===== config.mk =====
export PLATFORM = ihp-sg13g2
export DESIGN_NAME = disp_scan_ctrl
export DESIGN_NICKNAME = d
export VERILOG_FILES = /design/src/rtl/disp_scan_ctrl.sv
export SDC_FILE = /design/constraint.sdc
export NUM_CORES = 1
export LEC_CHECK = 0
export BUFFER_PORTS_ARGS = -buffer_cell sg13g2_buf_1
export CAP_MARGIN = 20
export CORE_AREA = 25 25 106 109
export CTS_CLUSTER_DIAMETER = 200
export DETAILED_ROUTE_END_ITERATION = 8
export DIE_AREA = 0 0 131 134
export PLACE_DENSITY = 0.79
export SYNTH_ARGS = -nofsm -noshare
export SYNTH_HDL_FRONTEND = slang
export SYNTH_SLANG_ARGS = --single-unit

===== constraint.sdc =====
create_clock -name CLK -period 1.3 [get_ports CLK]
set_clock_uncertainty 0.05 [all_clocks]
set_input_delay 0.13 -clock CLK [delete_from_list [all_inputs] [get_ports CLK]]
set_output_delay 0.13 -clock CLK [all_outputs]
set_load 0.01 [all_outputs]

===== src/rtl/disp_scan_ctrl.sv =====
// disp_scan_ctrl: 7-segment scan controller; drives the external ring counter CE,
// tracks the active digit and inserts dead-time blanking. Define LZB_EN for leading-zero blanking.
module disp_scan_ctrl #(
  parameter int   DIGITS    = 4,
  parameter int   PRESC     = 1000,
  parameter int   BLANK_CYC = 50,
  parameter logic ACT_STATE = 1'b0,
  parameter logic SEG_ACT   = 1'b0
) (
  input  logic                       CLK,
  input  logic                       CLR,
  input  logic                       EN,
  input  logic [4*DIGITS-1:0]        DATA,
  input  logic [DIGITS-1:0]          DP,
  output logic                       RING_CE,
  output logic [$clog2(DIGITS)-1:0]  SLOT,
  output logic [DIGITS-1:0]          DIG_EN,
  output logic [7:0]                 SEG
);

  localparam int SW = $clog2(DIGITS);
  localparam int CW = $clog2(PRESC);

  localparam logic [1:0] S_IDLE  = 2'd0;
  localparam logic [1:0] S_BLANK = 2'd1;
  localparam logic [1:0] S_ON    = 2'd2;

  localparam logic [CW-1:0]     BLANK_LAST = CW'(BLANK_CYC - 1);
  localparam logic [CW-1:0]     CNT_LAST   = CW'(PRESC - 1);
  localparam logic [SW-1:0]     DIG_LAST   = SW'(DIGITS - 1);
  localparam logic [DIGITS-1:0] DIG_OFF    = {DIGITS{~ACT_STATE}};
  localparam logic [7:0]        SEG_OFF    = {8{~SEG_ACT}};

  logic [1:0]        state_q, state_d;
  logic [CW-1:0]     cnt_q, cnt_d;
  logic [SW-1:0]     slot_q, slot_d, slot_inc;
  logic              started_q, started_d;
  logic              ce_q, ce_d;
  logic [DIGITS-1:0] dig_q, dig_d, onehot;
  logic [7:0]        seg_q, seg_d, seg_raw;
  logic [3:0]        nib;
  logic [6:0]        glyph;
  logic              lead_zero;

  // {g,f,e,d,c,b,a}, active high
  function automatic logic [6:0] hex7(input logic [3:0] h);
    case (h)
      4'h0:    hex7 = 7'h3F;
      4'h1:    hex7 = 7'h06;
      4'h2:    hex7 = 7'h5B;
      4'h3:    hex7 = 7'h4F;
      4'h4:    hex7 = 7'h66;
      4'h5:    hex7 = 7'h6D;
      4'h6:    hex7 = 7'h7D;
      4'h7:    hex7 = 7'h07;
      4'h8:    hex7 = 7'h7F;
      4'h9:    hex7 = 7'h6F;
      4'hA:    hex7 = 7'h77;
      4'hB:    hex7 = 7'h7C;
      4'hC:    hex7 = 7'h39;
      4'hD:    hex7 = 7'h5E;
      4'hE:    hex7 = 7'h79;
      default: hex7 = 7'h71;
    endcase
  endfunction

`ifdef LZB_EN
  // digit blanks when it and every more-significant nibble is zero; dp still shown
  assign lead_zero = (slot_q != '0) && ((DATA >> {slot_q, 2'b00}) == '0);
`else
  assign lead_zero = 1'b0;
`endif

  assign nib      = DATA[{slot_q, 2'b00} +: 4];
  assign glyph    = lead_zero ? 7'h00 : hex7(nib);
  assign seg_raw  = {DP[slot_q], glyph};
  assign slot_inc = (slot_q == DIG_LAST) ? '0 : slot_q + SW'(1);

  always_comb begin
    onehot         = '0;
    onehot[slot_q] = 1'b1;
  end

  // cnt spans the whole slot: BLANK uses 0..BLANK_CYC-1, ON uses BLANK_CYC..PRESC-1
  always_comb begin
    state_d   = state_q;
    cnt_d     = cnt_q;
    slot_d    = slot_q;
    started_d = started_q;
    ce_d      = 1'b0;
    dig_d     = dig_q;
    seg_d     = seg_q;
    if (!EN) begin
      state_d = S_IDLE;
      cnt_d   = '0;
      dig_d   = DIG_OFF;
      seg_d   = SEG_OFF;
    end else begin
      case (state_q)
        S_IDLE: begin
          state_d   = S_BLANK;
          cnt_d     = '0;
          ce_d      = 1'b1;
          slot_d    = started_q ? slot_inc : '0;
          started_d = 1'b1;
          dig_d     = DIG_OFF;
          seg_d     = SEG_OFF;
        end
        S_BLANK: begin
          cnt_d = cnt_q + CW'(1);
          dig_d = DIG_OFF;
          seg_d = SEG_OFF;
          if (cnt_q == BLANK_LAST) begin
            state_d = S_ON;
            dig_d   = ACT_STATE ? onehot : ~onehot;
            seg_d   = SEG_ACT ? seg_raw : ~seg_raw;
          end
        end
        S_ON: begin
          cnt_d = cnt_q + CW'(1);
          if (cnt_q == CNT_LAST) begin
            state_d = S_BLANK;
            cnt_d   = '0;
            ce_d    = 1'b1;
            slot_d  = slot_inc;
            dig_d   = DIG_OFF;
            seg_d   = SEG_OFF;
          end
        end
        default: begin
          state_d = S_IDLE;
          cnt_d   = '0;
          dig_d   = DIG_OFF;
          seg_d   = SEG_OFF;
        end
      endcase
    end
  end

  always_ff @(posedge CLK or posedge CLR) begin
    if (CLR) begin
      state_q   <= S_IDLE;
      cnt_q     <= '0;
      slot_q    <= '0;
      started_q <= 1'b0;
      ce_q      <= 1'b0;
      dig_q     <= DIG_OFF;
      seg_q     <= SEG_OFF;
    end else begin
      state_q   <= state_d;
      cnt_q     <= cnt_d;
      slot_q    <= slot_d;
      started_q <= started_d;
      ce_q      <= ce_d;
      dig_q     <= dig_d;
      seg_q     <= seg_d;
    end
  end

  assign RING_CE = ce_q;
  assign SLOT    = slot_q;
  assign DIG_EN  = dig_q;
  assign SEG     = seg_q;

endmodule


After elaboration in Yosys (flattened, before gate mapping)
Memory sizes are Yosys's and may differ from the RTL's.
Index checks and enable logic that the tools add are counted.
{"block": "classes", "addsub": 2, "magnitude_cmp": 2, "n_eq_ne": 8, "shift": 1, "n_mux": 26, "bitwise": 2, "reduce_logical": 6}
{"operator": "8-bit 2-to-1 mux", "n": 3}
{"operator": "10-bit 2-to-1 mux", "n": 2}
{"operator": "10-bit one-hot mux with 2 select lines", "n": 1}
{"operator": "8-bit one-hot mux with 2 select lines", "n": 1}
{"operator": "16-bit by 5-bit indexed part select with 4-bit output", "n": 1}
{"operator": "2-bit 2-to-1 mux", "n": 6}
{"operator": "4-bit 2-to-1 mux", "n": 3}
{"operator": "10-bit by 1-bit adder with 10-bit output, second input constant", "n": 1}
{"operator": "10-bit equality test, second input constant", "n": 1}
{"operator": "10-bit by 6-bit equality test with 1-bit output, second input constant", "n": 1}
{"operator": "8-bit NOT", "n": 1}
{"operator": "4-bit one-hot mux with 2 select lines", "n": 1}
{"operator": "3-bit inequality test, second input constant", "n": 2}
{"operator": "2-bit one-hot mux with 3 select lines", "n": 1}
{"operator": "2-bit equality test, second input constant", "n": 2}
{"operator": "1-bit 2-to-1 mux", "n": 4}
{"operator": "4-bit NOT", "n": 1}
{"operator": "2-bit one-hot mux with 2 select lines", "n": 1}
{"operator": "2-bit AND reduction", "n": 2}
{"operator": "2-bit by 3-bit < comparator with 1-bit output, second input constant", "n": 1}
{"operator": "3-bit AND reduction", "n": 1}
{"operator": "2-bit by 1-bit adder with 2-bit output, second input constant", "n": 1}
{"operator": "1-bit binary-select mux with 2-bit select", "n": 1}
{"operator": "1-bit demux with 2-bit select", "n": 1}
{"operator": "other kinds (7)", "n": 7}
{"block": "word_totals", "ff_bits": 28, "rom_bits": 112, "in_bits": 23, "output_inout_bits": 15, "elab_cells": 55, "mem_count": 1}
{"name": "(no name shown)", "depth": 16, "word_bits": 7, "read_ports": 1, "rd_clocked_by_memory_dff": 0, "wr": 0, "line_no": "47", "text": "case (h)"}

Logic depth before layout (Yosys ltp)
Gate-level depths: netlist of run 1.
{"block": "depth", "word_depth": 8, "ltp_mapped": 7, "ltp_nobuf": 5}

Worst setup path before layout of run 1
No wires, ideal clock.
{"block": "synth_timing", "path_type": "flip-flop to flip-flop", "from": "register slot_q[1], in the netlist SLOT[1]", "to": "register seg_q[0], in the netlist SEG[0]", "setup_ns": 0.117, "arrival_ns": 1.078, "t_required_ns": 1.133, "setup_slack_ns": 0.056, "path_stages_with_launch": 8, "n_path_buf": 2, "synth_period_minus_slack_ns": 1.244, "cell_sequence": "dfrbpq_1 buf_16 mux4_1 buf_4 xnor2_1 mux2_1 a221oi_1 a21o_1"}
{"block": "synth_via", "elab_chain_cells": 6}
{"item": "start: declaration", "line_no": "36", "text": "logic [SW-1:0] slot_q, slot_d, slot_inc;"}
{"item": "start signal: assignment", "line_no": "152", "text": "slot_q <= slot_d;"}
{"item": "16-bit by 5-bit indexed part select with 4-bit output", "line_no": "74", "text": "assign nib = DATA[{slot_q, 2'b00} +: 4];"}
{"item": "memory read 16 x 7 bit"}
{"item": "8-bit NOT", "line_no": "116", "text": "seg_d = SEG_ACT ? seg_raw : ~seg_raw;"}
{"item": "8-bit 2-to-1 mux", "line_no": "113", "text": "if (cnt_q == BLANK_LAST) begin"}
{"item": "8-bit one-hot mux with 2 select lines", "line_no": "99", "text": "case (state_q)"}
{"item": "8-bit 2-to-1 mux", "line_no": "93", "text": "if (!EN) begin"}
{"item": "end signal: assignment", "line_no": "156", "text": "seg_q <= seg_d;"}
{"item": "end: declaration", "line_no": "40", "text": "logic [7:0] seg_q, seg_d, seg_raw;"}
No other way between the ends.
A chain may end at the register's enable or synchronous reset.

Final worst setup path of run 1
{"block": "layout_timing", "from": "register slot_q[0], in the netlist SLOT[0]", "to": "register seg_q[4], in the netlist SEG[4]"}
The elaborated chain is that of the path after synthesis.

==> results of run 1 <==
timing repair:
| item | CTS | global route |
|---|---|---|
| hold buffers | 0 | 0 |
| endpoints found under the hold margin | 0 | 0 |
| setup endpoints to repair | 1 | 6 |
| resized for setup | 2 | 5 |
| pin swaps | 0 | 1 |
| setup buffers | 0 | 0 |
worst register-to-register path, stage delays in order, from the launching register on:
cell and delay (ns):
dfrbpq_2 0.25, buf_4 0.14, mux4_1 0.15, buf_1 0.16, nand2b_1 0.11, a21oi_1 0.07
or3_1 0.15, o21ai_1 0.04
synth_stat cells:
library cell / number / area share (%)
a21oi_1: 8 / 2.5
a22oi_1: 2 / 0.74
buf_1: 1 / 0.25
buf_4: 1 / 0.50
or4_1: 1 / 0.50
buf_16: 1 / 1.6
nand2_1: 9 / 2.2
mux4_1: 5 / 6.5
nor2b_1: 10 / 3.1
nor2_1: 18 / 4.5
o21ai_1: 15 / 4.7
xor2_1: 3 / 1.5
nand3_1: 3 / 0.93
and2_1: 3 / 0.93
or2_1: 1 / 0.31
nand3b_1: 2 / 0.87
a21o_1: 3 / 1.3
nor4_2: 1 / 0.75
xnor2_1: 7 / 3.5
dfrbpq_1: 28 / 47
buf_8: 1 / 0.81
buf_2: 3 / 0.93
a221oi_1: 3 / 1.5
or3_1: 1 / 0.44
nor3_1: 5 / 1.6
nand4_1: 3 / 1.1
and3_1: 3 / 1.3
mux2_1: 2 / 1.2
nand2b_1: 10 / 3.1
inv_1: 20 / 3.7
cell type report:
cell class / count / share of cell area (%)
sequential: 28 / 41.38
multi-input combinational: 118 / 39.79
timing repair buffer: 58 / 13.37
inverter: 20 / 3.275
clock buffer: 5 / 2.183
sequential cells by signal, summed over array words and instances (netlist names):
signal	cells
DIG_EN	4
RING_CE	1
SEG	8
SLOT	2
cnt_q	10
started_q	1
state_q	2
routing by layer:
| layer | track usage, % | vias up | share of wire [%] |
|---|---|---|---|
| Metal5 | 0 | - | 0 |
| Metal2 | 13.30 | 609 | 63 |
| Metal3 | 5.461 | 32 | 35 |
| Metal1 | - | 722 | - |
| Metal4 | 0 | 0 | 1.8 |
kinds of logic (layout without fill, tap and decap cells):
group,after synthesis,in the layout,synth area share (%)
muxes,7,7,7.784
DFF,28,28,47.07
buffers and inverters,27,83,7.784
AOI/OAI and AO/OA,31,31,10.71
and+or+nand+nor,70,70,21.67
xor gates and xnor gates,10,10,4.981
worst min path at each step:
stage | start | to | slack [ns] | cells after the start
6_report | EN | state_q[0]$_DFFE_PP0P_ | 0.13 | 2
5_1_grt | EN | state_q[0]$_DFFE_PP0P_ | 0.13 | 2
4_1_cts | EN | state_q[0]$_DFFE_PP0P_ | 0.12 | 2
3_5_place_dp | SEG[5]$_DFFE_PP1P_ | SEG[5]$_DFFE_PP1P_ | 0.23 | 2
3_3_place_gp | SEG[6]$_DFFE_PP1P_ | SEG[6]$_DFFE_PP1P_ | 0.22 | 2
2_1_floorplan | EN | state_q[0]$_DFFE_PP0P_ | 0.17 | 1
power breakdown:
part	total (W)	internal, W	switching (W)
Combinational	0.000732	0.000384	0.000349
Clock	0.000319	0.000142	0.000176
Sequential	0.00124	0.00120	0.0000405
per-stage QoR:
step           util [%]  setup slack, ns  hold WS, ns  cell area, sq um
6_report          52.24          0.06574       0.1267              3324
5_1_grt           52.24         -0.01661       0.1325              3324
4_1_cts           51.98          0.03372       0.1185              3308
3_5_place_dp      50.78         -0.02146       0.2269              3231
3_3_place_gp      50.78          0.07512       0.2222              3231
2_1_floorplan         -          0.05573       0.1705              2914
==> flow_summary_export.csv, run 1 <==
group,metric,value,unit
yosys,syn-num-nets,196,
cts,cts_buffers,5,
cts,cts_tree,"done",
timing,rsz0062_at_grt,"true",
timing,fmax,810.2,MHz
detailed_routing,viasPerCell,5.952,
setup_path,crit_start,"SLOT[0]$_DFFE_PP0P_",
global_route,grt_overflow_total,0,
yosys,yosysWarningCount,1,
detailed_routing,avgRoutedWirePerCell,23.62,microns
placed_design,gp_congestion,0.4598,
detailed_routing,dr_wl_metal4,99,microns
final_layout,multi_input_area,0.001323,sq mm
final_layout,post_layout_nonfiller_instances,229,
detailed_routing,wl_metal3,1907,microns
placed_design,hpwl,4517,microns
timing,slew_headroom,90.80,%
setup_path,r2r_slack,0.07,ns
cts,clock_sinks,28,
yosys,synth_cells,173,
setup_path,r2r_cells,7,
global_route,grt_pass1_wl,8719,microns
floorplan,die_w,131,microns
timing,slew_viol_final,0,
setup_path,critical_path.top_delay_family,"buffers and inverters",
final_layout,ff_latch_area,0.001375,sq mm
setup_path,path_depth,7,
cts,clk_pin_slew_worst_paths,0.05,ns
setup_path,worstReg2RegEnd,"SEG[4]$_DFFE_PP1P_",
timing,period_needed,1.234,ns
setup_path,cp.required,1.32,ns
detailed_routing,drt_pass1_iterations,4,
yosys,synth.avg_cell_area,16.84,sq um
timing,worst_pin_slew,0.2307,ns
flow_run,cap_violations,0,
detailed_routing,vias,1363,
cts,clk_latency,0.20,ns
setup_path,path_buf_inv,2,
setup_path,slowest_delay,0.25,ns
setup_path,path_cells,"buf_4 -> mux4_1 -> buf_1 -> nand2b_1 -> a21oi_1 -> or3_1 -> o21ai_1",
final_layout,fillers,377,
yosys,ys_seq_elements,28,
floorplan,rows,21,
final_layout,finalNetCount,254,
detailed_routing,drtIter0Drc,68,
final_layout,diodes,0,
setup_path,critPathKind,"register to register",
setup_path,crit_fanout,7,
power,ir_drop,0.006456,V
setup_path,slowest_stage,"dfrbpq_2",
timing,post-route-period-util,94.94,%
floorplan,tap_cells,0,
power,p_leak,201.5,nW
final_layout,area_growth,14.07,%
timing,hold_viol,0,
placed_design,io_buffers,37,
detailed_routing,ant_nets,0,
worst_hold_path,min_path_type,"input pin to register",
final_layout,drive_gt1_share,7.424,%
detailed_routing,post-route-drc-count,0,
setup_path,crit_path_end,"SEG[4]$_DFFE_PP1P_",
power,p_total,0.002295,W
global_route,track_usage,4.434,%
final_layout,final_common_cell,"buf_1",
global_route,grt_pass1_vias,1390,
global_route,antenna_found_initial,0,
floorplan,start_util,45.79,%
yosys,synth_area,0.002914,sq mm
yosys,synth-seq-area-share,47.07,%
floorplan,ios,38,
setup_path,arrival,1.26,ns
yosys,ys_types,30,
cts,clockRootBuffer,"buf_4",
floorplan,core,0.006363,sq mm
floorplan,fp.dieH,134,microns
detailed_routing,routed_wl,5409,microns
global_route,grt_max_degree,9,
timing,setup-tns-final,0,ns
setup_path,end_kind,"register",
setup_path,r2r_start,"SLOT[0]$_DFFE_PP0P_",
status,outcome,"complete, no violations",
power,p_per_area,690.4,mW/mm^2
cts,ctsHtreeMaxLevel,2,
detailed_routing,metal2Wirelength,3402,microns
final_layout,final_cell_mix,"buf_1, dfrbpq_1, inv_1",
cts,cts_buffer_depth,2,
setup_path,start_kind,"register",
timing,finalSetupViolations,0,
timing,drv_fanout,0,
floorplan,die-area,0.01755,sq mm
placed_design,placed_cells,224,
No activity file was read; power rests on OpenSTA's default activity.
==> run 2: changes to the inputs <==
--- a/config.mk
+++ b/config.mk
@@ -12,6 +12,7 @@
 export DETAILED_ROUTE_END_ITERATION = 8
 export DIE_AREA = 0 0 131 134
 export PLACE_DENSITY = 0.79
+export SETUP_SLACK_MARGIN = 0.4
 export SYNTH_ARGS = -nofsm -noshare
 export SYNTH_HDL_FRONTEND = slang
 export SYNTH_SLANG_ARGS = --single-unit
==> flow_summary_export.csv, run 2 (synthesized netlist as in run 1, its figures left out) <==
group,metric,value,unit
final_layout,drive_gt1_share,23.46,%
timing,fmax,835.7,MHz
global_route,grt_max_degree,9,
detailed_routing,routed_wl,6284,microns
final_layout,area_growth,28.89,%
timing,worst_pin_slew,0.2117,ns
global_route,busiest_layer,"Metal2",
timing,setup-tns-final,0,ns
floorplan,fp.dieH,134,microns
final_layout,postLayoutCellArea,0.003756,sq mm
setup_path,slowest_stage,"mux4_1",
timing,rsz0062_at_grt,"true",
power,ir_drop,0.005624,V
setup_path,cp.required,1.34,ns
cts,clk_latency,0.20,ns
global_route,grt_pass1_vias,1474,
final_layout,final_cell_mix,"buf_1, inv_1, dfrbpq_1",
flow_run,cap_violations,0,
timing,slew_viol_final,0,
timing,drv_fanout,0,
timing,period_needed,1.197,ns
setup_path,arrival,1.24,ns
timing,hold_viol,0,
detailed_routing,drtIter0Drc,124,
cts,clock_sinks,28,
final_layout,final_common_cell,"buf_1",
final_layout,top_register,"cnt_q",
cts,clockRootBuffer,"buf_4",
power,p_per_area,651.1,mW/mm^2
final_layout,post_layout_nonfiller_instances,260,
setup_path,critPathKind,"register to register",
final_layout,fillers,329,
floorplan,rows,21,
detailed_routing,ant_nets,0,
cts,postCtsHoldBufs,0,
global_route,metal4_usage,0,%
floorplan,die_w,131,microns
final_layout,final_core_util,59.02,%
timing,finalSetupViolations,0,
power,p_leak,186.5,nW
global_route,grtUsagemetal2,14.64,%
final_layout,diodes,0,
worst_hold_path,min_path_type,"input pin to register",
cts,clk_pin_slew_worst_paths,0.05,ns
detailed_routing,avgRoutedWirePerCell,24.17,microns
placed_design,placed_cells,218,
status,outcome,"complete, no violations",
detailed_routing,viasPerCell,5.765,
placed_design,gp_congestion,0.4666,
setup_path,end_kind,"register",
floorplan,ios,38,
setup_path,crit_fanout,5,
final_layout,finalNetCount,285,
floorplan,core,0.006363,sq mm
setup_path,start_kind,"register",
setup_path,slowest_delay,0.29,ns
cts,ctsHtreeMaxLevel,2,
global_route,antenna_found_initial,0,
cts,cts_tree,"done",
timing,post-route-period-util,92.05,%
detailed_routing,vias,1499,
cts,cts_buffer_depth,2,
cts,cts_buffers,5,
detailed_routing,drt_pass1_iterations,4,
global_route,grt_pass1_wl,9770,microns
global_route,track_usage,4.913,%
placed_design,hpwl,4248,microns
floorplan,start_util,45.79,%
setup_path,path_cells,"mux4_1 -> buf_1 -> nor2b_2 -> mux2_1 -> a221oi_1 -> a21o_1",
floorplan,tap_cells,0,
final_layout,largest_reg_flops,10,
placed_design,dpl-instance-area,0.003221,sq mm
global_route,metal3_usage,6.119,%
placed_design,io_buffers,37,
timing,slew_headroom,91.56,%
detailed_routing,post-route-drc-count,0,
global_route,grt_overflow_total,0,
floorplan,die-area,0.01755,sq mm
[run 2: changes by cell type in the layout (fill, tap and decap cells not counted), moves of 6 or more]
cell	previous run	this run
buf_2	5	11
dfrbpq_1	26	16
dfrbpq_2	2	12
nor2_2	0	9
nor2_1	18	9
buf_1	51	70
[run 2: area by class of cell]
class	instances	area (sq um)	share of cell area, %
clock buffer	5	72.58	1.932
inverter	20	125.2	3.333
multi-input combinational	118	1395	37.15
sequential	28	1393	37.10
timing repair buffer	89	769.3	20.48
[run 2: report_power, final]
group	internal, W	total (W)	switching [W]
sequential	0.00121	0.00124	0.0000298
combinational	0.000476	0.000887	0.000411
clock	0.000143	0.000323	0.000181
[run 2: stage by stage]
stage	power, W	hold WS (ns)	setup slack [ns]
detailed placement	0.001920	0.2287	0.07410
global placement	0.001905	0.2223	0.1126
CTS	0.002346	0.1319	0.1372
floorplan	0.001914	0.1755	0.1022
finish	0.002446	0.1416	0.1033
global route	0.002568	0.1413	0.01466
[run 2: routing by layer]
metal | wire length [microns] | up-vias
Metal4 | 362 | 0
Metal5 | 0 | -
Metal3 | 2171 | 63
Metal2 | 3749 | 652
Metal1 | - | 784
[run 2: worst max-delay path, delay by kind of cell (launching register included)]
| kind | cells | cell delay, ns |
|---|---|---|
| AOI/OAI and AO/OA | 2 | 0.20 |
| buffers and inverters | 1 | 0.12 |
| DFF | 1 | 0.23 |
| muxes | 2 | 0.40 |
| and+or+nand+nor | 1 | 0.08 |
[run 2: path summary, 6_finish.rpt]
kind                                           from                      to  slack (ns)  cells after the start
worst max-delay path            SLOT[0]$_DFFE_PP0P_      SEG[0]$_DFFE_PP1P_        0.10                      6
worst min-delay path                             EN  state_q[0]$_DFFE_PP0P_        0.14                      2
worst max register to register  SLOT[0]$_DFFE_PP0P_      SEG[0]$_DFFE_PP1P_        0.10                      6
worst min register to register   SEG[5]$_DFFE_PP1P_      SEG[5]$_DFFE_PP1P_        0.24                      2
max in group asynchronous                       CLR      SEG[7]$_DFFE_PP1P_        0.77                      3
min in group asynchronous                       CLR      cnt_q[3]$_DFF_PP0_        0.15                      2
[run 2: what timing repair did]
| action | CTS | global route |
|---|---|---|
| setup buffers | 27 | 10 |
| pin swaps | 7 | 9 |
| gates resized for setup | 29 | 21 |
| endpoints found under the setup margin | 25 | 29 |
==> run 3: changes to the inputs <==
--- a/config.mk
+++ b/config.mk
@@ -7,11 +7,12 @@
 export LEC_CHECK = 0
 export BUFFER_PORTS_ARGS = -buffer_cell sg13g2_buf_1
 export CAP_MARGIN = 20
-export CORE_AREA = 25 25 106 109
+export CORE_AREA = 25 25 107 110
+export CTS_BUF_LIST = sg13g2_buf_8
 export CTS_CLUSTER_DIAMETER = 200
 export DETAILED_ROUTE_END_ITERATION = 8
-export DIE_AREA = 0 0 131 134
-export PLACE_DENSITY = 0.79
+export DIE_AREA = 0 0 132 135
+export PLACE_DENSITY = 0.78
 export SETUP_SLACK_MARGIN = 0.4
 export SYNTH_ARGS = -nofsm -noshare
 export SYNTH_HDL_FRONTEND = slang
==> flow_summary_export.csv, run 3 (synthesized netlist as in run 1, its figures left out) <==
group,metric,value,unit
setup_path,slowest_stage,"mux4_1",
floorplan,rows,22,
detailed_routing,avgRoutedWirePerCell,23.59,microns
final_layout,multi_input_area,0.001404,sq mm
setup_path,arrival,1.17,ns
detailed_routing,drtIter0Drc,91,
final_layout,ff_latch_area,0.001395,sq mm
detailed_routing,dr_wl_metal4,122,microns
floorplan,die_w,132,microns
timing,post-route-period-util,91.55,%
final_layout,final_core_util,56.29,%
final_layout,drive_gt1_share,24.41,%
detailed_routing,routed_wl,5991,microns
placed_design,gp_congestion,0.4817,
cts,cts_tree,"done",
detailed_routing,ant_nets,0,
cts,clock_sinks,28,
cts,postCtsHoldBufs,0,
setup_path,end_kind,"register",
cts,clk_pin_slew_worst_paths,0.03,ns
global_route,grt_pass1_vias,1402,
final_layout,top_register,"cnt_q",
setup_path,crit_fanout,5,
setup_path,slowest_delay,0.29,ns
cts,clockRootBuffer,"buf_8",
floorplan,start_util,43.20,%
detailed_routing,vias,1452,
placed_design,io_buffers,37,
setup_path,cp.required,1.28,ns
setup_path,path_cells,"mux4_1 -> xnor2_1 -> mux2_1 -> a221oi_1 -> a21o_1",
power,p_leak,210.1,nW
timing,drv_fanout,0,
floorplan,die-area,0.01782,sq mm
final_layout,finalNetCount,279,
timing,setup-tns-final,0,ns
power,ir_drop,0.007148,V
cts,cts_buffers,5,
detailed_routing,wl_metal3,2177,microns
timing,finalWorstSetupSlack,0.1099,ns
detailed_routing,metal2Wirelength,3691,microns
global_route,grt_max_degree,9,
setup_path,critPathKind,"register to register",
floorplan,core,0.006746,sq mm
timing,finalSetupViolations,0,
timing,slew_viol_final,0,
timing,rsz0062_at_grt,"true",
timing,hold_viol,0,
cts,cts_buffer_depth,2,
power,p_per_area,692.6,mW/mm^2
final_layout,fillers,357,
placed_design,hpwl,4265,microns
timing,fmax,840.2,MHz
floorplan,fp.dieH,135,microns
floorplan,ios,38,
floorplan,tap_cells,0,
cts,clk_latency,0.14,ns
final_layout,diodes,0,
timing,holdWs,0.1931,ns
final_layout,area_growth,30.32,%
global_route,grt_overflow_total,0,
final_layout,final_common_cell,"buf_1",
global_route,track_usage,4.582,%
timing,worst_pin_slew,0.2113,ns
global_route,grt_pass1_wl,9144,microns
detailed_routing,drt_pass1_iterations,4,
final_layout,final_cell_mix,"buf_1, inv_1, dfrbpq_1, o21ai_1, dfrbpq_2",
setup_path,start_kind,"register",
flow_run,cap_violations,0,
cts,ctsHtreeMaxLevel,2,
detailed_routing,viasPerCell,5.717,
global_route,antenna_found_initial,0,
timing,period_needed,1.190,ns
detailed_routing,post-route-drc-count,0,
status,outcome,"complete, no violations",
final_layout,largest_reg_flops,10,
placed_design,place_ws,0.07908,ns
timing,slew_headroom,91.57,%
worst_hold_path,min_path_type,"input pin to register",
-- run 3: what timing repair did --
action                                 4_1_cts  5_1_grt
setup buffers                               26        4
endpoints found under the hold margin        0        0
gates cloned                                 0        0
setup endpoints to repair                   24       25
pin swaps                                   14        6
gates resized for setup                     42        9
-- run 3: worst max-delay path: cells and delay by family, from the launching register on --
| family | cells | cell delay (ns) |
|---|---|---|
| multiplexers | 2 | 0.43 |
| AO/OA/AOI/OAI | 2 | 0.26 |
| flip-flops | 1 | 0.19 |
| XOR/XNOR | 1 | 0.15 |
-- run 3: final cells by class --
| class | instances | share of cell area, % |
|---|---|---|
| Timing Repair Buffer | 83 | 19.92 |
| Multi-Input combinational cell | 118 | 36.98 |
| Inverter | 20 | 3.249 |
| Clock buffer | 5 | 3.106 |
| Sequential cell | 28 | 36.74 |
-- run 3: worst paths after layout --
path	startpoint	end	slack, ns	cells past startpoint
max	SLOT[1]$_DFFE_PP0P_	SEG[0]$_DFFE_PP1P_	0.11	5
min	EN	state_q[0]$_DFFE_PP0P_	0.19	2
max reg2reg	SLOT[1]$_DFFE_PP0P_	SEG[0]$_DFFE_PP1P_	0.11	5
min reg2reg	cnt_q[0]$_DFF_PP0_	cnt_q[0]$_DFF_PP0_	0.23	1
max in group asynchronous	CLR	cnt_q[8]$_DFF_PP0_	0.65	3
min in group asynchronous	CLR	cnt_q[0]$_DFF_PP0_	0.30	2
-- run 3: metrics by stage --
stage / total power (W) / instance area, sq um / instances
global route: 0.002742 / 3798 / 254
floorplan: 0.001914 / 2961 / 173
global placement: 0.001919 / 3226 / 219
finish: 0.002630 / 3798 / 254
detailed placement: 0.001932 / 3226 / 219
CTS: 0.002597 / 3732 / 250
-- run 3: power by group --
group          total [W]  internal (W)  switching (W)
Sequential       0.00124       0.00121      0.0000293
Clock           0.000481      0.000284       0.000197
Combinational   0.000908      0.000502       0.000406
-- run 3: routing by layer --
metal   global-route usage (%)  vias up  share of wire (%)
Metal1                       -      773                  -
Metal2                   13.77      647                 62
Metal3                   5.666       32                 36
Metal4                       0        0                2.0
Metal5                       0        -                  0
